Note: the PDK is modified. The flow below ran on IHP SG13G2 with a modified .lib file, in which the cells' delays, pin capacitances and power were randomly rescaled. The results are therefore not those of the original IHP SG13G2. The other PDK files (.lef, .gds, wire RC) are unchanged.

===== src/rtl/prog_loader.sv =====
// -----------------------------------------------------------------------------
// prog_loader
//
// Writer side of the instruction store. Takes a byte stream over a valid/ready
// handshake, packs the bytes little-endian into DATA_WIDTH words and writes
// them to consecutive instruction-memory addresses starting at 0. The CPU is
// held in reset for the whole load and released once the last word is
// written, at which point a running word checksum is available.
//
// Ports:
//   clk        system clock, rising edge
//   reset      asynchronous active-high reset
//   start      one-cycle pulse, begins or restarts a load
//   length     number of words to load (sampled on start, clamped to depth)
//   in_data    stream byte
//   in_valid   in_data valid
//   in_ready   loader accepts a byte this cycle (high only while loading)
//   mem_we     one-cycle write strobe to instruction memory
//   mem_addr   write address (holds last written address afterwards)
//   mem_data   write data
//   cpu_reset  high holds the CPU in reset
//   busy       high while loading
//   done       high once the load has completed
//   checksum   modulo-2^DATA_WIDTH sum of the words written in this load
// -----------------------------------------------------------------------------
module prog_loader #(
    parameter int ADDR_WIDTH = 8,
    parameter int DATA_WIDTH = 32
) (
    input  logic                  clk,
    input  logic                  reset,
    input  logic                  start,
    input  logic [ADDR_WIDTH:0]   length,
    input  logic [7:0]            in_data,
    input  logic                  in_valid,
    output logic                  in_ready,
    output logic                  mem_we,
    output logic [ADDR_WIDTH-1:0] mem_addr,
    output logic [DATA_WIDTH-1:0] mem_data,
    output logic                  cpu_reset,
    output logic                  busy,
    output logic                  done,
    output logic [DATA_WIDTH-1:0] checksum
);

    localparam int BYTES = DATA_WIDTH / 8;
    localparam int IDX_W = (BYTES > 1) ? $clog2(BYTES) : 1;
    localparam logic [IDX_W-1:0]    LAST_IDX = IDX_W'(BYTES - 1);
    localparam logic [ADDR_WIDTH:0] DEPTH    = {1'b1, {ADDR_WIDTH{1'b0}}};

    typedef enum logic [1:0] {
        S_IDLE,
        S_LOAD,
        S_DONE
    } state_t;

    state_t                  state_reg,    state_next;
    logic [IDX_W-1:0]        byte_idx_reg, byte_idx_next;
    logic [DATA_WIDTH-1:0]   shift_reg,    shift_next;
    logic [ADDR_WIDTH:0]     word_cnt_reg, word_cnt_next;
    logic [ADDR_WIDTH:0]     len_reg,      len_next;
    logic                    mem_we_reg,   mem_we_next;
    logic [ADDR_WIDTH-1:0]   mem_addr_reg, mem_addr_next;
    logic [DATA_WIDTH-1:0]   mem_data_reg, mem_data_next;
    logic [DATA_WIDTH-1:0]   checksum_reg, checksum_next;

    logic                    accept;
    logic [ADDR_WIDTH:0]     len_clamped;
    logic [DATA_WIDTH-1:0]   word_assembled;

    assign accept      = in_valid && (state_reg == S_LOAD);
    assign len_clamped = (length > DEPTH) ? DEPTH : length;

    // The word as it looks with the incoming byte dropped into its lane.
    // Lanes not addressed by byte_idx keep what is already in the register.
    for (genvar gi = 0; gi < BYTES; gi++) begin : g_lane
        assign word_assembled[8*gi +: 8] =
            (byte_idx_reg == IDX_W'(gi)) ? in_data : shift_reg[8*gi +: 8];
    end

    always_comb begin
        state_next    = state_reg;
        byte_idx_next = byte_idx_reg;
        shift_next    = shift_reg;
        word_cnt_next = word_cnt_reg;
        len_next      = len_reg;
        mem_we_next   = 1'b0;
        mem_addr_next = mem_addr_reg;
        mem_data_next = mem_data_reg;
        checksum_next = checksum_reg;

        case (state_reg)
            S_LOAD: begin
                if (accept) begin
                    shift_next = word_assembled;
                    if (byte_idx_reg == LAST_IDX) begin
                        byte_idx_next = '0;
                        // Bytes arriving after the final word (while its write
                        // strobe is still out) must never produce a write.
                        if (word_cnt_reg < len_reg) begin
                            mem_we_next   = 1'b1;
                            mem_addr_next = word_cnt_reg[ADDR_WIDTH-1:0];
                            mem_data_next = word_assembled;
                            checksum_next = checksum_reg + word_assembled;
                            word_cnt_next = word_cnt_reg + (ADDR_WIDTH+1)'(1);
                        end
                    end else begin
                        byte_idx_next = byte_idx_reg + IDX_W'(1);
                    end
                end
                // Leave LOAD the cycle after the final write strobe.
                if (mem_we_reg && (word_cnt_reg == len_reg)) begin
                    state_next = S_DONE;
                end
            end
            default: ;
        endcase

        // start wins over everything, including a byte taken this cycle.
        if (start) begin
            len_next      = len_clamped;
            byte_idx_next = '0;
            shift_next    = '0;
            word_cnt_next = '0;
            mem_we_next   = 1'b0;
            mem_addr_next = '0;
            checksum_next = '0;
            state_next    = (len_clamped == '0) ? S_DONE : S_LOAD;
        end
    end

    always_ff @(posedge clk or posedge reset) begin
        if (reset) begin
            state_reg    <= S_IDLE;
            byte_idx_reg <= '0;
            shift_reg    <= '0;
            word_cnt_reg <= '0;
            len_reg      <= '0;
            mem_we_reg   <= 1'b0;
            mem_addr_reg <= '0;
            mem_data_reg <= '0;
            checksum_reg <= '0;
        end else begin
            state_reg    <= state_next;
            byte_idx_reg <= byte_idx_next;
            shift_reg    <= shift_next;
            word_cnt_reg <= word_cnt_next;
            len_reg      <= len_next;
            mem_we_reg   <= mem_we_next;
            mem_addr_reg <= mem_addr_next;
            mem_data_reg <= mem_data_next;
            checksum_reg <= checksum_next;
        end
    end

    // Status outputs follow the state directly so they change on the same
    // edge as the state transition.
    assign in_ready  = (state_reg == S_LOAD);
    assign busy      = (state_reg == S_LOAD);
    assign done      = (state_reg == S_DONE);
    assign cpu_reset = (state_reg != S_DONE);
    assign mem_we    = mem_we_reg;
    assign mem_addr  = mem_addr_reg;
    assign mem_data  = mem_data_reg;
    assign checksum  = checksum_reg;

endmodule


===== config.mk =====
export PLATFORM = ihp-sg13g2
export DESIGN_NAME = prog_loader
export DESIGN_NICKNAME = d
export VERILOG_FILES = /design/src/rtl/prog_loader.sv
export SDC_FILE = /design/constraint.sdc
export NUM_CORES = 1
export LEC_CHECK = 0
export BUFFER_PORTS_ARGS = -buffer_cell sg13g2_buf_2
export CORE_MARGIN = 20
export CORE_UTILIZATION = 40
export DETAILED_ROUTE_END_ITERATION = 7
export LIB_FILES = /design/modified/sg13g2_stdcell_typ_1p20V_25C.lib
export PLACE_DENSITY = 0.62
export RECOVER_POWER = 50
export SYNTH_ARGS = -nofsm -noshare
export SYNTH_HDL_FRONTEND = slang
export SYNTH_SLANG_ARGS = --single-unit

===== constraint.sdc =====
create_clock -name clk -period 8 [get_ports clk]
set_input_delay 0 -clock clk [delete_from_list [all_inputs] [get_ports clk]]
set_output_delay 0 -clock clk [all_outputs]
set_load 0.01 [all_outputs]

===== ihp-sg13g2_excerpts/config.mk =====
# Excerpt of ihp-sg13g2/config.mk
# A value set with ?= is a default, which the design's own settings replace.
export DONT_USE_CELLS += \
sg13g2_lgcp_1 \
sg13g2_sighold \
sg13g2_slgcp_1 \
sg13g2_dfrbp_2
export CORE_MARGIN ?= 17.5
export PLACE_DENSITY ?= 0.65
export MIN_ROUTING_LAYER    ?= Metal2
export MAX_ROUTING_LAYER    ?= Metal5

===== ihp-sg13g2_excerpts/tech.lef =====
# Excerpt of ihp-sg13g2/lef/sg13g2_tech.lef
LAYER Metal1
  TYPE ROUTING ;
  DIRECTION HORIZONTAL ;
  PITCH 0.42 ;
  WIDTH 0.16 ;
END Metal1
LAYER Metal2
  TYPE ROUTING ;
  DIRECTION VERTICAL ;
  PITCH 0.48 ;
  WIDTH 0.20 ;
END Metal2
LAYER Metal3
  TYPE ROUTING ;
  DIRECTION HORIZONTAL ;
  PITCH 0.42 ;
  WIDTH 0.20 ;
END Metal3
LAYER Metal4
  TYPE ROUTING ;
  DIRECTION VERTICAL ;
  PITCH 0.48 ;
  WIDTH 0.20 ;
END Metal4
LAYER Metal5
  TYPE ROUTING ;
  DIRECTION HORIZONTAL ;
  PITCH 0.42 ;
  WIDTH 0.20 ;
END Metal5
# Excerpt of ihp-sg13g2/lef/sg13g2_stdcell.lef
SITE CoreSite
  CLASS CORE ;
  SIZE 0.48 BY 3.78 ;
END CoreSite

===== ihp-sg13g2_excerpts/setRC.tcl =====
# Excerpt of ihp-sg13g2/setRC.tcl
# Resistance in kohm and capacitance in pF, per um of wire. Final timing uses extracted values instead.
set_layer_rc -layer Metal2 -resistance 2.53519E-03 -capacitance 1.69121E-04
set_layer_rc -layer Metal3 -resistance 1.54329E-03 -capacitance 1.82832E-04
set_layer_rc -layer Metal4 -resistance 6.31424E-04 -capacitance 1.66454E-04
set_layer_rc -layer Metal5 -resistance 6.84051E-04 -capacitance 8.57431E-05
set_wire_rc -signal -resistance 2.07259E-03 -capacitance 1.73072E-04
set_wire_rc -clock -resistance 2.48603E-03 -capacitance 1.44812E-04

===== ihp-sg13g2_excerpts/modified/cells.lib =====
/* modified .lib (not the original values) */
/* An excerpt, not the whole library; the values are the modified ones that the flow read. It holds,
   for a selection of cell families, the type with the most instances after synthesis (run 1). Some
   cells of the worst setup path after layout (run 1) are included. Some of that path's arcs have
   their delay table, with only the index points near the path's slews and loads. Where several
   tables fit an arc's edges, the slowest sets its delay; tables that set no delay on this path are
   left out. Further tables are examples, with their first few index points only. Other cells,
   attributes and tables are omitted. */
/* /design/modified/sg13g2_stdcell_typ_1p20V_25C.lib (modified) */
library (sg13g2_stdcell_typ_1p20V_25C) {
  delay_model : table_lookup;
  capacitive_load_unit (1,pf);
  leakage_power_unit : "1pW";
  time_unit : "1ns";
  voltage_unit : "1V";
  input_threshold_pct_fall : 50;
  input_threshold_pct_rise : 50;
  nom_voltage : 1.2;
  output_threshold_pct_fall : 50;
  output_threshold_pct_rise : 50;
  slew_lower_threshold_pct_fall : 20;
  slew_lower_threshold_pct_rise : 20;
  slew_upper_threshold_pct_fall : 80;
  slew_upper_threshold_pct_rise : 80;
  power_lut_template (POWER_7x7ds1) {
    variable_1 : input_transition_time;
    variable_2 : total_output_net_capacitance;
  }
  lu_table_template (TIMING_DELAY_7x7ds1) {
    variable_1 : input_net_transition;
    variable_2 : total_output_net_capacitance;
  }
  power_lut_template (passive_POWER_7x1ds1) {
    variable_1 : input_transition_time;
  }
  cell (sg13g2_a21o_1) {
    area : 12.7008;
    pin (X) {
      direction : "output";
      function : "((A1*A2)+B1)";
      timing () {
        related_pin : "A2";
        timing_sense : positive_unate;
        timing_type : combinational;
        when : "!B1";
        cell_rise (TIMING_DELAY_7x7ds1) {
          index_1 ("0.174, 0.3294");
          index_2 ("0.001, 0.0234");
          values ( \
            "0.231739, 0.349272", \
            "0.291395, 0.412139" \
          );
        }
      }
    }
    pin (A1) {
      direction : "input";
      capacitance : 0.00353285;
      rise_capacitance : 0.00352297;
      fall_capacitance : 0.00354275;
    }
    pin (A2) {
      direction : "input";
      capacitance : 0.00364954;
      rise_capacitance : 0.00370681;
      fall_capacitance : 0.00359226;
    }
    pin (B1) {
      direction : "input";
      capacitance : 0.00342112;
      rise_capacitance : 0.00350475;
      fall_capacitance : 0.0033375;
    }
  }
  cell (sg13g2_a21oi_1) {
    area : 9.072;
    cell_leakage_power : 109.898;
    pin (Y) {
      direction : "output";
      function : "!((A1*A2)+B1)";
    }
    pin (A1) {
      direction : "input";
      capacitance : 0.0039181;
      rise_capacitance : 0.0038817;
      fall_capacitance : 0.0039545;
    }
    pin (A2) {
      direction : "input";
      capacitance : 0.00396434;
      rise_capacitance : 0.00402457;
      fall_capacitance : 0.00390411;
    }
    pin (B1) {
      direction : "input";
      capacitance : 0.00374178;
      rise_capacitance : 0.00383344;
      fall_capacitance : 0.00365013;
    }
  }
  cell (sg13g2_and2_1) {
    area : 9.072;
    cell_leakage_power : 207.791;
    pin (X) {
      direction : "output";
      function : "(A*B)";
      timing () {
        related_pin : "A";
        timing_sense : positive_unate;
        timing_type : combinational;
        cell_rise (TIMING_DELAY_7x7ds1) {
          index_1 ("0.0186, 0.0966, 0.174");
          index_2 ("0.001, 0.0234");
          values ( \
            "0.113369, 0.23099", \
            "0.168413, 0.287699", \
            "0.204535, 0.325233" \
          );
        }
      }
    }
    pin (A) {
      direction : "input";
      capacitance : 0.00287309;
      rise_capacitance : 0.00287514;
      fall_capacitance : 0.00287104;
    }
    pin (B) {
      direction : "input";
      capacitance : 0.00286582;
      rise_capacitance : 0.00292613;
      fall_capacitance : 0.0028055;
    }
  }
  cell (sg13g2_buf_1) {
    area : 7.2576;
    cell_leakage_power : 118.039;
    pin (X) {
      direction : "output";
      function : "A";
      timing () {
        related_pin : "A";
        timing_sense : positive_unate;
        timing_type : combinational;
        cell_rise (TIMING_DELAY_7x7ds1) {
          index_1 ("0.174, 0.3294");
          index_2 ("0.001, 0.0234, 0.039, 0.0648");
          values ( \
            "0.132849, 0.218597, 0.274359, 0.366437", \
            "0.170122, 0.259461, 0.315118, 0.40678" \
          );
        }
      }
    }
    pin (A) {
      direction : "input";
      capacitance : 0.00248973;
      rise_capacitance : 0.002522;
      fall_capacitance : 0.00245746;
    }
  }
  cell (sg13g2_dfrbpq_1) {
    area : 48.9888;
    cell_leakage_power : 413.518;
    pin (Q) {
      direction : "output";
      function : "IQ";
      timing () {
        related_pin : "CLK";
        timing_sense : non_unate;
        timing_type : rising_edge;
        cell_fall (TIMING_DELAY_7x7ds1) {
          index_1 ("0.0186, 0.0966, 0.174");
          index_2 ("0.039, 0.0648, 0.108");
          values ( \
            "0.297352, 0.367048, 0.483673", \
            "0.343556, 0.413215, 0.529656", \
            "0.374319, 0.443957, 0.560394" \
          );
        }
      }
    }
    pin (CLK) {
      direction : "input";
      capacitance : 0.00337901;
      rise_capacitance : 0.00362261;
      fall_capacitance : 0.00309481;
      internal_power () {
        rise_power (passive_POWER_7x1ds1) {
          index_1 ("0.0186, 0.0966");
          values ( \
            "0.0123724, 0.0119398" \
          );
        }
      }
    }
    pin (D) {
      direction : "input";
      capacitance : 0.00173194;
      rise_capacitance : 0.00171963;
      fall_capacitance : 0.00174426;
    }
    pin (RESET_B) {
      direction : "input";
      capacitance : 0.00620573;
      rise_capacitance : 0.00621784;
      fall_capacitance : 0.00619562;
    }
    ff (IQ,IQN) {
      clear : "RESET_B'";
      clocked_on : "CLK";
      next_state : "D";
    }
  }
  cell (sg13g2_inv_1) {
    area : 5.4432;
    cell_leakage_power : 57.3329;
    pin (Y) {
      direction : "output";
      function : "!(A)";
      timing () {
        related_pin : "A";
        timing_sense : negative_unate;
        timing_type : combinational;
        cell_rise (TIMING_DELAY_7x7ds1) {
          index_1 ("0.0186, 0.0966, 0.174");
          index_2 ("0.001, 0.0234");
          values ( \
            "0.0285849, 0.118007", \
            "0.0553684, 0.177057", \
            "0.0687484, 0.223832" \
          );
        }
      }
    }
    pin (A) {
      direction : "input";
      capacitance : 0.00389973;
      rise_capacitance : 0.00397011;
      fall_capacitance : 0.00382937;
    }
  }
  cell (sg13g2_mux2_1) {
    area : 18.144;
    cell_leakage_power : 330.094;
    pin (X) {
      direction : "output";
      function : "(!S*A0)+(S*A1)";
      timing () {
        related_pin : "S";
        timing_sense : negative_unate;
        timing_type : combinational;
        when : "(A0 * !A1)";
        cell_rise (TIMING_DELAY_7x7ds1) {
          index_1 ("0.0966, 0.174");
          index_2 ("0.001, 0.0234");
          values ( \
            "0.287306, 0.421143", \
            "0.327276, 0.461063" \
          );
        }
      }
      internal_power () {
        related_pin : "S";
        rise_power (POWER_7x7ds1) {
          index_1 ("0.0186, 0.0966");
          index_2 ("0.001, 0.0234, 0.039");
          values ( \
            "0.0147044, 0.0153209, 0.0153655", \
            "0.0145564, 0.0151417, 0.0152363" \
          );
        }
      }
    }
    pin (A0) {
      direction : "input";
      capacitance : 0.00258591;
      rise_capacitance : 0.0026254;
      fall_capacitance : 0.00254641;
    }
    pin (A1) {
      direction : "input";
      capacitance : 0.00268269;
      rise_capacitance : 0.00272202;
      fall_capacitance : 0.00264336;
    }
    pin (S) {
      direction : "input";
      capacitance : 0.00469679;
      rise_capacitance : 0.00473983;
      fall_capacitance : 0.00465375;
    }
  }
  cell (sg13g2_nand2_1) {
    area : 7.2576;
    cell_leakage_power : 129.181;
    pin (Y) {
      direction : "output";
      function : "!(A*B)";
    }
    pin (A) {
      direction : "input";
      capacitance : 0.0032611;
      rise_capacitance : 0.00330823;
      fall_capacitance : 0.00321397;
    }
    pin (B) {
      direction : "input";
      capacitance : 0.00336528;
      rise_capacitance : 0.00349851;
      fall_capacitance : 0.00323203;
    }
  }
  cell (sg13g2_nand4_1) {
    area : 10.8864;
    pin (Y) {
      direction : "output";
      function : "!(A*B*C*D)";
      timing () {
        related_pin : "B";
        timing_sense : negative_unate;
        timing_type : combinational;
        cell_fall (TIMING_DELAY_7x7ds1) {
          index_1 ("0.0186, 0.0966, 0.174");
          index_2 ("0.001, 0.0234");
          values ( \
            "0.113957, 0.398717", \
            "0.155367, 0.44996", \
            "0.184858, 0.498552" \
          );
        }
      }
    }
    pin (A) {
      direction : "input";
      capacitance : 0.00324426;
      rise_capacitance : 0.00327979;
      fall_capacitance : 0.00320873;
    }
    pin (B) {
      direction : "input";
      capacitance : 0.00340168;
      rise_capacitance : 0.00351089;
      fall_capacitance : 0.00329247;
    }
    pin (C) {
      direction : "input";
      capacitance : 0.00342285;
      rise_capacitance : 0.00354641;
      fall_capacitance : 0.00329928;
    }
    pin (D) {
      direction : "input";
      capacitance : 0.00338925;
      rise_capacitance : 0.00352704;
      fall_capacitance : 0.00325148;
    }
  }
  cell (sg13g2_nor2_1) {
    area : 7.2576;
    cell_leakage_power : 60.5342;
    pin (Y) {
      direction : "output";
      function : "!(A+B)";
      internal_power () {
        related_pin : "B";
        rise_power (POWER_7x7ds1) {
          index_1 ("0.0186, 0.0966, 0.174");
          index_2 ("0.001, 0.0234");
          values ( \
            "0.00294143, 0.0034916", \
            "0.00283158, 0.00315806", \
            "0.0030345, 0.00312893" \
          );
        }
      }
    }
    pin (A) {
      direction : "input";
      capacitance : 0.00380085;
      rise_capacitance : 0.00376523;
      fall_capacitance : 0.00383647;
    }
    pin (B) {
      direction : "input";
      capacitance : 0.00364882;
      rise_capacitance : 0.00374096;
      fall_capacitance : 0.00355668;
    }
  }
  cell (sg13g2_nor3_1) {
    area : 9.072;
    pin (Y) {
      direction : "output";
      function : "!(A+B+C)";
      timing () {
        related_pin : "B";
        timing_sense : negative_unate;
        timing_type : combinational;
        cell_rise (TIMING_DELAY_7x7ds1) {
          index_1 ("0.174, 0.3294");
          index_2 ("0.001, 0.0234, 0.039");
          values ( \
            "0.113547, 0.328384, 0.466969", \
            "0.134775, 0.378978, 0.520968" \
          );
        }
      }
    }
    pin (A) {
      direction : "input";
      capacitance : 0.00376372;
      rise_capacitance : 0.00371266;
      fall_capacitance : 0.00381477;
    }
    pin (B) {
      direction : "input";
      capacitance : 0.00377783;
      rise_capacitance : 0.00376581;
      fall_capacitance : 0.00378985;
    }
    pin (C) {
      direction : "input";
      capacitance : 0.00362345;
      rise_capacitance : 0.00372023;
      fall_capacitance : 0.00352667;
    }
  }
  cell (sg13g2_o21ai_1) {
    area : 9.072;
    cell_leakage_power : 153.234;
    pin (Y) {
      direction : "output";
      function : "!((A1+A2)*B1)";
      timing () {
        related_pin : "A1";
        timing_sense : negative_unate;
        timing_type : combinational;
        cell_rise (TIMING_DELAY_7x7ds1) {
          index_1 ("0.0966, 0.174, 0.3294");
          index_2 ("0.001, 0.0234");
          values ( \
            "0.116325, 0.312359", \
            "0.138938, 0.346193", \
            "0.17102, 0.408116" \
          );
        }
      }
    }
    pin (A1) {
      direction : "input";
      capacitance : 0.00360756;
      rise_capacitance : 0.00370667;
      fall_capacitance : 0.00350844;
    }
    pin (A2) {
      direction : "input";
      capacitance : 0.00357444;
      rise_capacitance : 0.00377447;
      fall_capacitance : 0.00337442;
    }
    pin (B1) {
      direction : "input";
      capacitance : 0.0034343;
      rise_capacitance : 0.00353059;
      fall_capacitance : 0.00333801;
    }
  }
  cell (sg13g2_or2_1) {
    area : 9.072;
    cell_leakage_power : 106.852;
    pin (X) {
      direction : "output";
      function : "(A+B)";
      timing () {
        related_pin : "A";
        timing_sense : positive_unate;
        timing_type : combinational;
        cell_rise (TIMING_DELAY_7x7ds1) {
          index_1 ("0.0186, 0.0966");
          index_2 ("0.001, 0.0234, 0.039");
          values ( \
            "0.0569304, 0.123564, 0.167432", \
            "0.0944657, 0.161628, 0.205549" \
          );
        }
      }
    }
    pin (A) {
      direction : "input";
      capacitance : 0.00264156;
      rise_capacitance : 0.00263145;
      fall_capacitance : 0.00265166;
    }
    pin (B) {
      direction : "input";
      capacitance : 0.00245792;
      rise_capacitance : 0.00251339;
      fall_capacitance : 0.00240244;
    }
  }
  cell (sg13g2_xnor2_1) {
    area : 14.5152;
    cell_leakage_power : 255.145;
    pin (Y) {
      direction : "output";
      function : "!(A^B)";
      timing () {
        related_pin : "A";
        timing_sense : non_unate;
        timing_type : combinational;
        cell_rise (TIMING_DELAY_7x7ds1) {
          index_1 ("0.0186, 0.0966");
          index_2 ("0.001, 0.0234, 0.039");
          values ( \
            "0.0712589, 0.244204, 0.362015", \
            "0.107339, 0.286344, 0.404631" \
          );
        }
      }
    }
    pin (A) {
      direction : "input";
      capacitance : 0.0062964;
      rise_capacitance : 0.00633358;
      fall_capacitance : 0.00625923;
    }
    pin (B) {
      direction : "input";
      capacitance : 0.00569891;
      rise_capacitance : 0.00572276;
      fall_capacitance : 0.00567505;
    }
  }
}

# results with the modified .lib
* Yosys cells after proc, flatten, opt, wreduce, memory -nomap -nowiden
Index checks and enable logic that the tools add are counted.
W data, S select, Z words.
** Word-level totals
- Bits in registers :: 127
- Bits of input ports :: 21
- Output and inout bits :: 77
- Word-level logic and storage cells :: 70
** Cells by class
- $add $sub $neg :: 3
- $lt $le $gt $ge :: 2
- Equal/unequal tests :: 7
- Multiplexer cells :: 36
- Reductions and logical operators :: 13
** Operators by type and width (number)
- $mux W32 :: 8
- $mux W8 :: 9
- $mux W9 :: 6
- $add A32 B32 Y32 :: 1
- $mux W2 :: 8
- $reduce_bool A2 Y1 :: 5
- $add A9 B1 Y9 const B :: 1
- $eq A9 B9 Y1 :: 1
- $gt A9 B9 Y1 const B :: 1
- $logic_not A9 Y1 :: 1
- $lt A9 B9 Y1 :: 1
- $reduce_and A4 Y1 :: 2
- $eq A2 B2 Y1 const B :: 3
- $mux W1 :: 5
- $eq A2 B1 Y1 const B :: 2
- $reduce_and A2 Y1 :: 2
- $add A2 B1 Y2 const B :: 1
- $logic_and A1 B1 Y1 :: 2
- $logic_not A2 Y1 :: 1
- $ne A2 B2 Y1 const B :: 1

* Longest topological paths before layout
Gate-level depths: netlist (run 1).
- Word-level depth :: 8
- Depth in mapped cells :: 18
- Mapped depth without buffers :: 14

* Worst setup path after synthesis (run 1)
No wires, ideal clock.
- Kind :: reg2reg
- From :: register byte_idx_reg[0]
- To :: register checksum_reg[30] (netlist: checksum[30])
- Setup time :: 0.155 ns
- Data arrival time :: 3.775 ns
- Required time :: 7.845 ns
- Slack :: 4.069 ns
- Stages on the path, launching flop included :: 17
- Buffers on the path :: 2
- Period minus slack after synthesis :: 3.931 ns
- Cells stage by stage :: dfrbpq_1 buf_8 nor2_2 mux2_1 buf_4 a21o_1 a221oi_1 nand2_2 a21oi_2 o21ai_1 a21o_2 o21ai_1 nand3_1 a21o_1 o21ai_1 mux2_1 mux2_1
** On the way
- Cells in the longest elaborated chain, start to end :: 8
- Elaborated cells between the ends (all ways) :: 16
- Those cells by class :: 1 x add/sub; 3 x eq/ne; 9 x mux; 3 x reduce/logical
** Ends and longest elaborated chain
- start: declaration :: RTL line 58 : logic [IDX_W-1:0] byte_idx_reg, byte_idx_next;
- start signal: assignment :: RTL line 145 : byte_idx_reg <= byte_idx_next;
- $eq A2 B1 Y1, or another cell as far along :: RTL line 78 : (byte_idx_reg == IDX_W'(gi)) ? in_data : shift_reg[8*gi +: 8];
- $mux W8 :: RTL line 78
- $add A32 B32 Y32 :: RTL line 104 : checksum_next = checksum_reg + word_assembled;
- $mux W32 :: RTL line 100 : if (word_cnt_reg < len_reg) begin
- $mux W32 :: RTL line 96 : if (byte_idx_reg == LAST_IDX) begin
- $mux W32 :: RTL line 94 : if (accept) begin
- $mux W32 :: RTL line 92 : case (state_reg)
- $mux W32 :: RTL line 120 : if (start) begin
- end signal: assignment :: RTL line 152 : checksum_reg <= checksum_next;
- end: declaration :: RTL line 65 : logic [DATA_WIDTH-1:0] checksum_reg, checksum_next;
Parallel ways exist; a longest one is shown, timed or not. The select of a mux whose other input is x is not followed.
A chain may end at the register's enable or synchronous reset.

* Final worst setup path (run 1)
- From :: register byte_idx_reg[1]
- To :: register checksum_reg[19] (netlist: checksum[19])
** On the way
- Cells in the longest elaborated chain, start to end :: 8
- Elaborated cells between the ends (all ways) :: 15
- Those cells by class :: 1 x add/sub; 3 x eq/ne; 8 x mux; 3 x reduce/logical
** Ends and longest elaborated chain (RTL line)
- $eq A2 B1 Y1, or another cell as far along :: 78
- $mux W8 :: 78
- $add A32 B32 Y32 :: 104
- $mux W32 :: 100
- $mux W32 :: 96
- $mux W32 :: 94
- $mux W32 :: 92
- $mux W32 :: 120
Parallel ways exist; a longest one is shown, timed or not. The select of a mux whose other input is x is not followed.

* Cells and area after synthesis (run 1), for the excerpt's cell types
** Instances and area
- nor2_1 :: number 143, total area 1037.8 µm²
- dfrbpq_1 :: number 127, total area 6221.6 µm²
- nand2_1 :: number 84, total area 609.6 µm²
- buf_1 :: number 73, total area 529.8 µm²
- mux2_1 :: number 57, total area 1034.2 µm²
- o21ai_1 :: number 55, total area 499.0 µm²
- xnor2_1 :: number 50, total area 725.8 µm²
- a21oi_1 :: number 48, total area 435.5 µm²
- nor3_1 :: number 37, total area 335.7 µm²
- inv_1 :: number 36, total area 196.0 µm²
- and2_1 :: number 17, total area 154.2 µm²
- a21o_1 :: number 16, total area 203.2 µm²
- or2_1 :: number 12, total area 108.9 µm²
- nand4_1 :: number 5, total area 54.4 µm²
- types not in the excerpt (19) :: number 122, total area 1464.0 µm²
- total :: number 882, total area 13609.6 µm²

* Slew, load and delay along the final worst setup path (run 1)
Loads are pin plus wire capacitance. Wire resistance can move a delay away from a plain table lookup.
** Start of the path
- Kind :: reg2reg
- Clock arrival at the launching flip-flop :: 0.5136 ns
** Arc by arc
- dfrbpq_1 :: timing arc CLK to Q, edges rise to fall, input wire delay 0.0000 ns, input slew 0.0323 ns, fanout 8, load 0.0404 pF, arc delay 0.3091 ns
- nor2b_1 :: timing arc A to Y, edges fall to rise, input wire delay 0.0002 ns, input slew 0.1571 ns, fanout 6, load 0.0325 pF, arc delay 0.2854 ns
- buf_1 :: timing arc A to X, edges rise to rise, input wire delay 0.0006 ns, input slew 0.2872 ns, fanout 8, load 0.0397 pF, arc delay 0.3061 ns
- buf_1 :: timing arc A to X, edges rise to rise, input wire delay 0.0005 ns, input slew 0.2144 ns, fanout 5, load 0.0295 pF, arc delay 0.2508 ns
- mux2_1 :: timing arc S to X, edges rise to fall, input wire delay 0.0001 ns, input slew 0.1623 ns, fanout 3, load 0.0180 pF, arc delay 0.4630 ns
- a21oi_2 :: timing arc B1 to Y, edges fall to rise, input wire delay 0.0001 ns, input slew 0.1533 ns, fanout 2, load 0.0111 pF, arc delay 0.1831 ns
- nand4_1 :: timing arc B to Y, edges rise to fall, input wire delay 0.0001 ns, input slew 0.1498 ns, fanout 2, load 0.0085 pF, arc delay 0.2783 ns
- nor3_1 :: timing arc B to Y, edges fall to rise, input wire delay 0.0000 ns, input slew 0.2250 ns, fanout 1, load 0.0090 pF, arc delay 0.2009 ns
- a21oi_2 :: timing arc A2 to Y, edges rise to fall, input wire delay 0.0001 ns, input slew 0.1657 ns, fanout 5, load 0.0343 pF, arc delay 0.2787 ns
- o21ai_1 :: timing arc A1 to Y, edges fall to rise, input wire delay 0.0011 ns, input slew 0.2090 ns, fanout 3, load 0.0155 pF, arc delay 0.2844 ns
- a21o_1 :: timing arc A2 to X, edges rise to rise, input wire delay 0.0001 ns, input slew 0.2367 ns, fanout 2, load 0.0083 pF, arc delay 0.2944 ns
- a21oi_1 :: timing arc A1 to Y, edges rise to fall, input wire delay 0.0001 ns, input slew 0.0864 ns, fanout 2, load 0.0076 pF, arc delay 0.1568 ns
- o21ai_1 :: timing arc A2 to Y, edges fall to rise, input wire delay 0.0000 ns, input slew 0.1461 ns, fanout 3, load 0.0187 pF, arc delay 0.2897 ns
- a21o_1 :: timing arc A2 to X, edges rise to rise, input wire delay 0.0003 ns, input slew 0.2695 ns, fanout 1, load 0.0044 pF, arc delay 0.2864 ns
- o21ai_1 :: timing arc B1 to Y, edges rise to fall, input wire delay 0.0000 ns, input slew 0.0702 ns, fanout 1, load 0.0053 pF, arc delay 0.0791 ns
- mux2_1 :: timing arc S to X, edges fall to rise, input wire delay 0.0000 ns, input slew 0.1149 ns, fanout 1, load 0.0054 pF, arc delay 0.3228 ns
- mux2_1 :: timing arc S to X, edges rise to fall, input wire delay 0.0000 ns, input slew 0.0837 ns, fanout 1, load 0.0023 pF, arc delay 0.3286 ns
** End of the path
- Data arrival time :: 5.1147 ns
- Required time :: 8.3562 ns
- Slack :: 3.2416 ns

# results with the modified .lib
==> impl_metrics.json, run 1 <==
{
  "outcome": "finished with violations",
  "violations": "fanout limit",
  "final_cell_area_sq_mm": 0.0161,
  "required_ns": 8.36,
  "sw_frac_of_total_pct": 15.0,
  "post-route-period-util_pct": 59.5,
  "avgSynthCellArea_sq_um": 15.4,
  "track_usage_pct": 7.02,
  "grt_pass1_vias": 6397,
  "die-area_sq_mm": 0.0504,
  "htree_levels": 5,
  "critPathMaxFanout": 8,
  "cts_tree": "done",
  "cts_num_sinks": 127,
  "cts_setup_buffers": 0,
  "path_class": "flop to flop",
  "p_comb_share_pct": 6.6,
  "min_to": "mem_data[23]$_DFFE_PP0P_",
  "synth.top_cell.area_share_pct": 45.7,
  "fmax_mhz": 210,
  "maxCapViolCount": 0,
  "cts_buffers": 49,
  "relSlewSlack_pct": 76.2,
  "std_cell_rows": 48,
  "crit_chain": "nor2b_1 > buf_1 > buf_1 > mux2_1 > a21oi_2 > nand4_1 > nor3_1 > a21oi_2 > o21ai_1 > a21o_1 > a21oi_1 > o21ai_1 > a21o_1 > o21ai_1 > mux2_1 > mux2_1",
  "cpPeakStageDelay_ns": 0.46,
  "seq_area_sq_mm": 0.00622,
  "p_switching_mw": 0.348,
  "via_per_inst": 5.89,
  "ir_worst_vdd_v": 0.00891,
  "wl_per_cell_um": 25.5,
  "drt_first_pass_iters": 4,
  "port-buffer-count": 97,
  "hold_depth": 3,
  "seq_power_share_pct": 43.0,
  "vias": 6091,
  "fin_nets": 1057,
  "fin_skew_ns": 0.0140,
  "cp_top_family": "compound AO/OA/AOI/OAI gates",
  "multi_input_area_sq_mm": 0.00651,
  "synth_ff_type": "dfrbpq_1",
  "finalHoldViolCount": 0,
  "synth_nets": 903,
  "worstMarginPinSlew_ns": 0.597,
  "area_growth_pct": 18.0,
  "dpl-instance-area_sq_mm": 0.0143,
  "ys_seq_elements": 127,
  "die_x_um": 224,
  "synth.most_common_cell": "nor2_1",
  "syn_area_sq_mm": 0.0136,
  "setup_tns_ns": 0,
  "cts_hold_buf": 26,
  "drtIter0Drc": 233,
  "reg2reg_depth": 16,
  "remaining_drc_errors": 0,
  "report.power.total_mw": 2.32,
  "post_cts_resized": 0,
  "p_per_area_mw_per_mm2": 145,
  "r2r_slack_ns": 3.24,
  "r2r_start": "byte_idx_reg[1]$_DFFE_PP0P_",
  "crit_path_start": "byte_idx_reg[1]$_DFFE_PP0P_",
  "finalCriticalPeriod_ns": 4.76,
  "globalplace.congestion": 0.540,
  "n_antenna_cell": 0,
  "cts-root-buf": "buf_8",
  "synthCells": 882,
  "netlist_top_cells_count": "nor2_1, dfrbpq_1, nand2_1, buf_1, mux2_1",
  "yosys_warnings": 1,
  "pwr-share-clk_pct": 50.5,
  "worst_ep_arrival_time_ns": 5.11,
  "die_y_um": 224,
  "leakagePower_nw": 1730,
  "hpwlAfterDp_um": 20200,
  "rsz0062_at_grt": "no",
  "tap-cell-count": 0,
  "p_int_mw": 1.97,
  "cp_num_buf_inv": 2,
  "synth_seq_area_share_pct": 45.7,
  "num-fill-cells": 1965,
  "core_area_sq_mm": 0.0334,
  "clock_path_buffers": 3,
  "drv_fanout": 1,
  "grt_overflow": 0,
  "antenna_found_initial": 0,
  "drtAntennaViolNets": 0,
  "drt_wl_total_um": 26400,
  "min_from": "in_data[7]",
  "drive_gt1_share_pct": 7.05,
  "hp-class": "input port to flop",
  "synth_top_cells_by_area": "dfrbpq_1, nor2_1, mux2_1, xnor2_1, nand2_1",
  "grt_max_degree": 17,
  "clk_pin_slew_worst_paths_ns": 0.03,
  "cp_slowest_cell": "mux2_1",
  "setup_viol": 0,
  "reg2reg_to": "checksum[19]$_DFFE_PP0P_",
  "yosys.area.top_type": "dfrbpq_1",
  "ys_types": 33,
  "start_kind": "flop",
  "slew_violations": 0,
  "clock_latency_ns": 0.52,
  "grt_pass1_wl_um": 41600,
  "pin_count": 98,
  "end_kind": "flop",
  "start_util_pct": 40.8
}
power groups by stage:
stage | clock network (mW) | logic (mW) | registers (mW)
after floorplan | 0 | 0.114 | 1.02
after global placement | 0 | 0.141 | 1.01
after detailed placement | 0 | 0.142 | 1.01
after CTS | 1.18 | 0.155 | 0.997
after global routing | 1.22 | 0.166 | 0.998
final | 1.17 | 0.152 | 0.997
routing by layer:
layer	up-vias	share of wire [%]	GRT usage (%)	routed length (um)
Metal1	3293	-	-	-
Metal2	2764	52	16.2	13800
Metal3	34	47	12.2	12500
Metal4	0	0.56	0	147
Metal5	-	0	0	0
worst reg2reg max path, stage delays in order, from the launching register on:
cell      delay (ns)
dfrbpq_1        0.31
nor2b_1         0.29
buf_1           0.31
buf_1           0.25
mux2_1          0.46
a21oi_2         0.18
nand4_1         0.28
nor3_1          0.20
a21oi_2         0.28
o21ai_1         0.29
a21o_1          0.29
a21oi_1         0.16
o21ai_1         0.29
a21o_1          0.29
o21ai_1         0.08
mux2_1          0.32
mux2_1          0.33
worst max-delay path by stage:
stage,slack [ns],endpoint,cells after the start
after floorplan,3.96,byte_idx_reg[0]$_DFFE_PP0P_,1
after global placement,3.47,checksum[30]$_DFFE_PP0P_,15
after detailed placement,3.38,checksum[30]$_DFFE_PP0P_,15
after CTS,3.36,checksum[30]$_DFFE_PP0P_,15
after global routing,2.77,checksum[19]$_DFFE_PP0P_,16
final,3.24,checksum[19]$_DFFE_PP0P_,16
area by class of cell:
type	instances	share of cell area, %
clock buffers	49	9.37
repair buffers	186	10.1
flip-flops and latches	127	38.8
multi-input cells	636	40.5
inverters	36	1.22
clock inverters	1	0.0339
cell families after synthesis:
kind of cell,Yosys count,synth area share [%]
flops,127,45.7
xor+xnor,78,8.32
mux,57,7.60
buf+inv,119,6.44
simple gates,364,21.8
compound gates,137,10.1
stage by stage:
step | hold WS (ns) | cells | utilization [%] | worst slack (ns)
floorplan | 0.149 | 882 | - | 3.96
global placement | 0.264 | 959 | 42.8 | 3.47
detailed placement | 0.265 | 959 | 42.8 | 3.38
CTS | 0.0945 | 1035 | 48.6 | 3.36
global route | 0.150 | 1035 | 48.1 | 2.77
finish | 0.135 | 1035 | 48.1 | 3.24
cells in the final DEF, fill, tap and decap left out, types with 10 or more instances in the layout:
| master | synthesis | layout |
|---|---|---|
| a221oi_1 | 10 | 10 |
| mux2_1 | 57 | 57 |
| buf_16 | 0 | 16 |
| buf_1 | 73 | 141 |
| nor3_1 | 37 | 37 |
| dlygate4sd3_1 | 0 | 26 |
| buf_8 | 3 | 33 |
| a21oi_1 | 48 | 48 |
| o21ai_1 | 55 | 55 |
| and2_1 | 17 | 17 |
| xnor2_1 | 50 | 50 |
| dfrbpq_1 | 127 | 127 |
| nand2_1 | 84 | 84 |
| nand3_1 | 13 | 13 |
| xor2_1 | 28 | 28 |
| buf_2 | 4 | 19 |
| or2_1 | 12 | 12 |
| inv_1 | 36 | 37 |
| nor2_1 | 143 | 143 |
| a21o_1 | 16 | 16 |
| nand2b_1 | 16 | 16 |
| nor2b_1 | 17 | 18 |
Note: power is estimated with default switching activity, not from simulation.
==> run 2: changes to the inputs <==
--- a/config.mk
+++ b/config.mk
@@ -5,12 +5,13 @@
 export SDC_FILE = /design/constraint.sdc
 export NUM_CORES = 1
 export LEC_CHECK = 0
+export ABC_AREA = 1
 export BUFFER_PORTS_ARGS = -buffer_cell sg13g2_buf_2
 export CORE_MARGIN = 20
 export CORE_UTILIZATION = 40
 export DETAILED_ROUTE_END_ITERATION = 7
 export LIB_FILES = /design/modified/sg13g2_stdcell_typ_1p20V_25C.lib
-export PLACE_DENSITY = 0.62
+export PLACE_DENSITY = 0.65
 export RECOVER_POWER = 50
 export SYNTH_ARGS = -nofsm -noshare
 export SYNTH_HDL_FRONTEND = slang
==> constraint.sdc (replaced) <==
create_clock -name clk -period 4.35 [get_ports clk]
set_input_delay 0 -clock clk [delete_from_list [all_inputs] [get_ports clk]]
set_output_delay 0 -clock clk [all_outputs]
set_load 0.01 [all_outputs]
# results with the modified .lib
==> run 2 against run 1 <==
The flow still finishes with violations (fanout limit). Cell count up 7.3%. Combinational power grew to 5.0 times the previous value. Register-to-register slack worse by 2.7 ns. Area after synthesis shrank 5.1%. Maximum frequency rose by 27%. Global-route usage grew 0.48 points. Critical endpoint is now checksum[26]$_DFFE_PP0P_. Largest cell class is now flip-flops and latches.
==> impl_metrics.json, run 2 <==
{
  "seq_area_sq_mm": 0.00622,
  "cpPeakStageDelay_ns": 0.35,
  "worstMarginPinSlew_ns": 0.416,
  "drtIter0Drc": 230,
  "antenna_found_initial": 0,
  "worst_ep_arrival_time_ns": 4.12,
  "cts_tree": "done",
  "cts-root-buf": "buf_8",
  "remaining_drc_errors": 0,
  "synthCells": 915,
  "fin_nets": 1133,
  "p_per_area_mw_per_mm2": 319,
  "die_x_um": 220,
  "drv_fanout": 1,
  "track_usage_pct": 7.50,
  "end_kind": "flop",
  "grt_pass1_wl_um": 42200,
  "core_area_sq_mm": 0.0312,
  "fin_skew_ns": 0.00884,
  "mostFrequentLayoutCell": "inv_1",
  "hold_ws_ns": 0.0288,
  "n_antenna_cell": 0,
  "cts_buffers": 49,
  "htree_levels": 5,
  "yosys.area.top_type": "dfrbpq_1",
  "synth.top_cell.area_share_pct": 48.2,
  "drt_wl_total_um": 26800,
  "synth_top_cells_by_area": "dfrbpq_1, nor2_1, inv_1, a21oi_1, a22oi_1",
  "std_cell_rows": 46,
  "violations": "fanout limit",
  "fin_cells": 1111,
  "finalHoldViolCount": 0,
  "grt_overflow": 0,
  "via_per_inst": 5.67,
  "pin_count": 98,
  "path_class": "flop to flop",
  "hpwlAfterDp_um": 20900,
  "cp_top_family": "simple AND/OR/NAND/NOR gates",
  "finish.utilization_pct": 50.1,
  "area_growth_pct": 21.1,
  "start_util_pct": 41.4,
  "ir_worst_vdd_v": 0.0100,
  "ys_types": 31,
  "ys_seq_elements": 127,
  "synth_ff_type": "dfrbpq_1",
  "setup_viol": 0,
  "avgSynthCellArea_sq_um": 14.1,
  "synth.most_common_cell": "inv_1",
  "finalCriticalPeriod_ns": 3.76,
  "leakagePower_nw": 1530,
  "start_kind": "flop",
  "cts_num_sinks": 127,
  "clock_path_buffers": 3,
  "cp_slowest_cell": "buf_1",
  "crit_path_start": "byte_idx_reg[1]$_DFFE_PP0P_",
  "grt_max_degree": 17,
  "rsz0062_at_grt": "no",
  "fmax_mhz": 266,
  "yosys_warnings": 1,
  "syn_area_sq_mm": 0.0129,
  "critPathMaxFanout": 8,
  "r2r_start": "byte_idx_reg[1]$_DFFE_PP0P_",
  "hp-class": "input port to flop",
  "synth_seq_area_share_pct": 48.2,
  "fin_ws_ns": 0.590,
  "vias": 6304,
  "cp_num_buf_inv": 2,
  "multi_input_area_sq_mm": 0.00537,
  "die-area_sq_mm": 0.0483,
  "wl_per_cell_um": 24.1,
  "final_cell_area_sq_mm": 0.0156,
  "drt_first_pass_iters": 4,
  "grt_pass1_vias": 6514,
  "setup_tns_ns": 0,
  "dpl_worst_slack_ns": 0.622,
  "clk_pin_slew_worst_paths_ns": 0.04,
  "tap-cell-count": 0,
  "relSlewSlack_pct": 83.4,
  "outcome": "finished with violations",
  "port-buffer-count": 97,
  "netlist_top_cells_count": "inv_1, nor2_1, dfrbpq_1, a21oi_1, a22oi_1",
  "maxCapViolCount": 0,
  "num-fill-cells": 1848,
  "most-common-layout-cells": "inv_1, nor2_1, buf_1",
  "slew_violations": 0,
  "placed_cells": 1040,
  "synth_nets": 936,
  "cts_setup_buffers": 0,
  "report.power.total_mw": 4.99,
  "post-route-period-util_pct": 86.4,
  "dpl-instance-area_sq_mm": 0.0139,
  "drive_gt1_share_pct": 11.5,
  "globalplace.congestion": 0.526,
  "clock_latency_ns": 0.51,
  "drtAntennaViolNets": 0,
  "required_ns": 4.71,
  "die_y_um": 220,
  "min_from": "in_data[3]"
}
[run 2: cell types whose count changed after synthesis, moves of 23 or more]
cell and delta:
a21oi_1 +23, a22oi_1 +50, buf_1 -51, inv_1 +152
mux2_1 -51, nand2_1 -36, nor2_1 +34, xnor2_1 -38
[run 2: logic make-up (layout without fill, tap and decap cells)]
| kind of cell | count (synthesis) | in the layout | synth area share, % |
|---|---|---|---|
| XOR/XNOR | 20 | 20 | 2.25 |
| flip-flops | 127 | 127 | 48.2 |
| AO/OA/AOI/OAI | 194 | 194 | 15.4 |
| AND/OR/NAND/NOR | 348 | 348 | 23.1 |
| buffers and inverters | 220 | 416 | 10.3 |
| multiplexers | 6 | 6 | 0.843 |
[run 2: routing by layer]
metal	vias up	track usage [%]	wire length, um
Metal2	2821	17.9	13700
Metal5	-	0	0
Metal4	0	0	551
Metal3	90	12.7	12600
Metal1	3393	-	-
[run 2: area by class of cell]
| cell class | instances | share of cell area [%] |
|---|---|---|
| clock inverters | 1 | 0.0348 |
| flip-flops and latches | 127 | 39.8 |
| inverters | 191 | 6.68 |
| repair buffers | 175 | 9.60 |
| multi-input cells | 568 | 34.3 |
| clock buffers | 49 | 9.61 |
[run 2: final timing paths]
path                       slack, ns                        to  depth (start not counted)
max                             0.59  checksum[26]$_DFFE_PP0P_                         29
min                             0.03  mem_data[11]$_DFFE_PP0P_                          4
max reg2reg                     0.59  checksum[26]$_DFFE_PP0P_                         29
min reg2reg                     0.39  mem_data[26]$_DFFE_PP0P_                          2
max in group asynchronous       3.11  mem_data[13]$_DFFE_PP0P_                          5
min in group asynchronous       0.08    len_reg[2]$_DFFE_PP0P_                          2
[run 2: worst min-delay path, cell delays in order]
cell and delay, ns:
buf_2 0.11, nor2_1 0.08, a21o_1 0.16, a21oi_1 0.13
[run 2: power by group]
| part | switching [mW] | total (mW) | internal [mW] |
|---|---|---|---|
| clock | 0.484 | 2.15 | 1.67 |
| combinational | 0.431 | 0.761 | 0.330 |
| sequential | 0.0600 | 2.08 | 2.02 |
[run 2: repair_timing]
action	in CTS	in global routing
hold buffers	21	0
resized for setup	0	0
endpoints found under the hold margin	11	0
setup endpoints to repair	0	0
==> run 3: changes to the inputs <==
--- a/config.mk
+++ b/config.mk
@@ -11,7 +11,7 @@
 export CORE_UTILIZATION = 40
 export DETAILED_ROUTE_END_ITERATION = 7
 export LIB_FILES = /design/modified/sg13g2_stdcell_typ_1p20V_25C.lib
-export PLACE_DENSITY = 0.65
+export PLACE_DENSITY = 0.62
 export RECOVER_POWER = 50
 export SYNTH_ARGS = -nofsm -noshare
 export SYNTH_HDL_FRONTEND = slang
==> constraint.sdc (replaced) <==
create_clock -name clk -period 4.1 [get_ports clk]
set_input_delay 0 -clock clk [delete_from_list [all_inputs] [get_ports clk]]
set_output_delay 0 -clock clk [all_outputs]
set_load 0.01 [all_outputs]
# results with the modified .lib
==> run 3 against run 2 <==
The flow still finishes with violations (fanout limit). Critical endpoint unchanged. Core utilization grew 0.12 points. Sequential power up 6%. Global-route usage up 0.080 points. Clock skew grew 0.0038 ns. Maximum frequency is 3.2% higher. Largest power group unchanged. Clock power is 6% higher. Sequential cell count stayed put. Wire length is 0.49% lower. Count of clock-buffer cells in the layout is the same.
==> impl_metrics.json, run 3 (synthesized netlist as in run 2, its figures left out) <==
{
  "outcome": "finished with violations",
  "violations": "fanout limit",
  "cts_num_sinks": 127,
  "post-route-period-util_pct": 88.9,
  "drtIter0Drc": 203,
  "cp_slowest_cell": "a21o_1",
  "fin_skew_ns": 0.0126,
  "rsz0062_at_grt": "no",
  "leakagePower_nw": 1510,
  "tap-cell-count": 0,
  "seq_area_sq_mm": 0.00622,
  "dpl-instance-area_sq_mm": 0.0140,
  "path_class": "flop to flop",
  "critPathMaxFanout": 7,
  "pin_count": 98,
  "reg2reg_depth": 27,
  "finalHoldViolCount": 0,
  "min_from": "in_data[3]",
  "maxCapViolCount": 0,
  "clock_latency_ns": 0.52,
  "worst_ep_arrival_time_ns": 4.00,
  "drt_first_pass_iters": 4,
  "fmax_mhz": 274,
  "reg2reg_to": "checksum[26]$_DFFE_PP0P_",
  "n_antenna_cell": 0,
  "start_util_pct": 41.4,
  "grt_overflow": 0,
  "grt_pass1_wl_um": 42400,
  "p_per_area_mw_per_mm2": 338,
  "start_kind": "flop",
  "core_area_sq_mm": 0.0312,
  "die_y_um": 220,
  "cts_tree": "done",
  "grt_pass1_vias": 6527,
  "report.power.total_mw": 5.30,
  "clk_pin_slew_worst_paths_ns": 0.03,
  "setup_viol": 0,
  "cpPeakStageDelay_ns": 0.30,
  "globalplace.congestion": 0.515,
  "r2r_slack_ns": 0.46,
  "die_x_um": 220,
  "via_per_inst": 5.62,
  "hold_depth": 4,
  "min_to": "mem_data[19]$_DFFE_PP0P_",
  "end_kind": "flop",
  "grt_max_degree": 17,
  "std_cell_rows": 46,
  "vias": 6267,
  "hp-class": "input port to flop",
  "remaining_drc_errors": 0,
  "drt_wl_total_um": 26700,
  "num-fill-cells": 1888,
  "cpMostUsedCell": "nor2_1",
  "wl_metal4_um": 368,
  "drv_fanout": 1,
  "die-area_sq_mm": 0.0483,
  "drtAntennaViolNets": 0,
  "metal2_length_um": 13900,
  "r2r_start": "byte_idx_reg[0]$_DFFE_PP0P_",
  "routed-wl-metal3_um": 12500,
  "htree_levels": 5,
  "mostFrequentLayoutCell": "inv_1",
  "antenna_found_initial": 0,
  "slew_violations": 0,
  "multi_input_area_sq_mm": 0.00537,
  "track_usage_pct": 7.58,
  "port-buffer-count": 97,
  "final_cell_area_sq_mm": 0.0157,
  "placed_cells": 1043,
  "most-common-layout-cells": "inv_1, nor2_1, buf_1",
  "wl_per_cell_um": 23.9,
  "relSlewSlack_pct": 80.6,
  "setup_tns_ns": 0,
  "drive_gt1_share_pct": 11.6,
  "clock_path_buffers": 3,
  "worstMarginPinSlew_ns": 0.486,
  "fin_nets": 1138,
  "ir_worst_vdd_v": 0.0110,
  "finalCriticalPeriod_ns": 3.64,
  "hpwlAfterDp_um": 20800,
  "cts-root-buf": "buf_8",
  "area_growth_pct": 21.4,
  "fin_cells": 1116,
  "required_ns": 4.46,
  "cts_buffers": 49
}
-- run 3: routing by layer --
metal	share of wire, %	track usage (%)
Metal2	52	17.9
Metal3	47	12.9
Metal4	1.4	0.0184
Metal5	0	0
-- run 3: metrics by stage --
step                      setup WS [ns]  hold WS (ns)  utilization (%)
after floorplan                  0.0620         0.143                -
after global placement            0.513         0.260             44.7
after detailed placement          0.451         0.261             44.7
after CTS                         0.433       0.00904             50.6
after global routing             0.0122        0.0574             50.2
final                             0.456        0.0226             50.2
-- run 3: worst max-delay path by stage --
| stage | slack (ns) | end | cells after the start | startpoint |
|---|---|---|---|---|
| 6_report | 0.46 | checksum[26]$_DFFE_PP0P_ | 27 | byte_idx_reg[0]$_DFFE_PP0P_ |
| 5_1_grt | 0.01 | checksum[26]$_DFFE_PP0P_ | 27 | byte_idx_reg[0]$_DFFE_PP0P_ |
| 4_1_cts | 0.43 | checksum[30]$_DFFE_PP0P_ | 36 | byte_idx_reg[1]$_DFFE_PP0P_ |
| 3_5_place_dp | 0.45 | checksum[30]$_DFFE_PP0P_ | 36 | byte_idx_reg[0]$_DFFE_PP0P_ |
| 3_3_place_gp | 0.51 | checksum[30]$_DFFE_PP0P_ | 36 | byte_idx_reg[1]$_DFFE_PP0P_ |
| 2_1_floorplan | 0.06 | byte_idx_reg[0]$_DFFE_PP0P_ | 1 | reset |
-- run 3: critical path: cells and delay by family, from the launching register on --
kind / cells / cell delay [ns]
AO/OA/AOI/OAI: 2 / 0.44
XOR/XNOR: 1 / 0.16
buffers and inverters: 6 / 0.86
flip-flops: 1 / 0.27
AND/OR/NAND/NOR: 18 / 1.78
-- run 3: area by class of cell --
cell class	instances	area share, %
repair buffers	180	9.79
flip-flops and latches	127	39.7
clock inverters	1	0.0347
clock buffers	49	9.59
multi-input cells	568	34.2
inverters	191	6.67
-- run 3: where the power goes --
part	switching (mW)	total, mW	internal, mW
Sequential	0.0644	2.21	2.14
Combinational	0.457	0.816	0.359
Clock	0.511	2.28	1.77
Total	1.03	5.30	4.27
-- run 3: repair_timing --
action                                  in CTS  in global routing
gates resized for setup                      0                  1
setup buffers                                0                  3
endpoints found under the setup margin       0                  2
endpoints found under the hold margin       16                  0
hold buffers                                20                  0
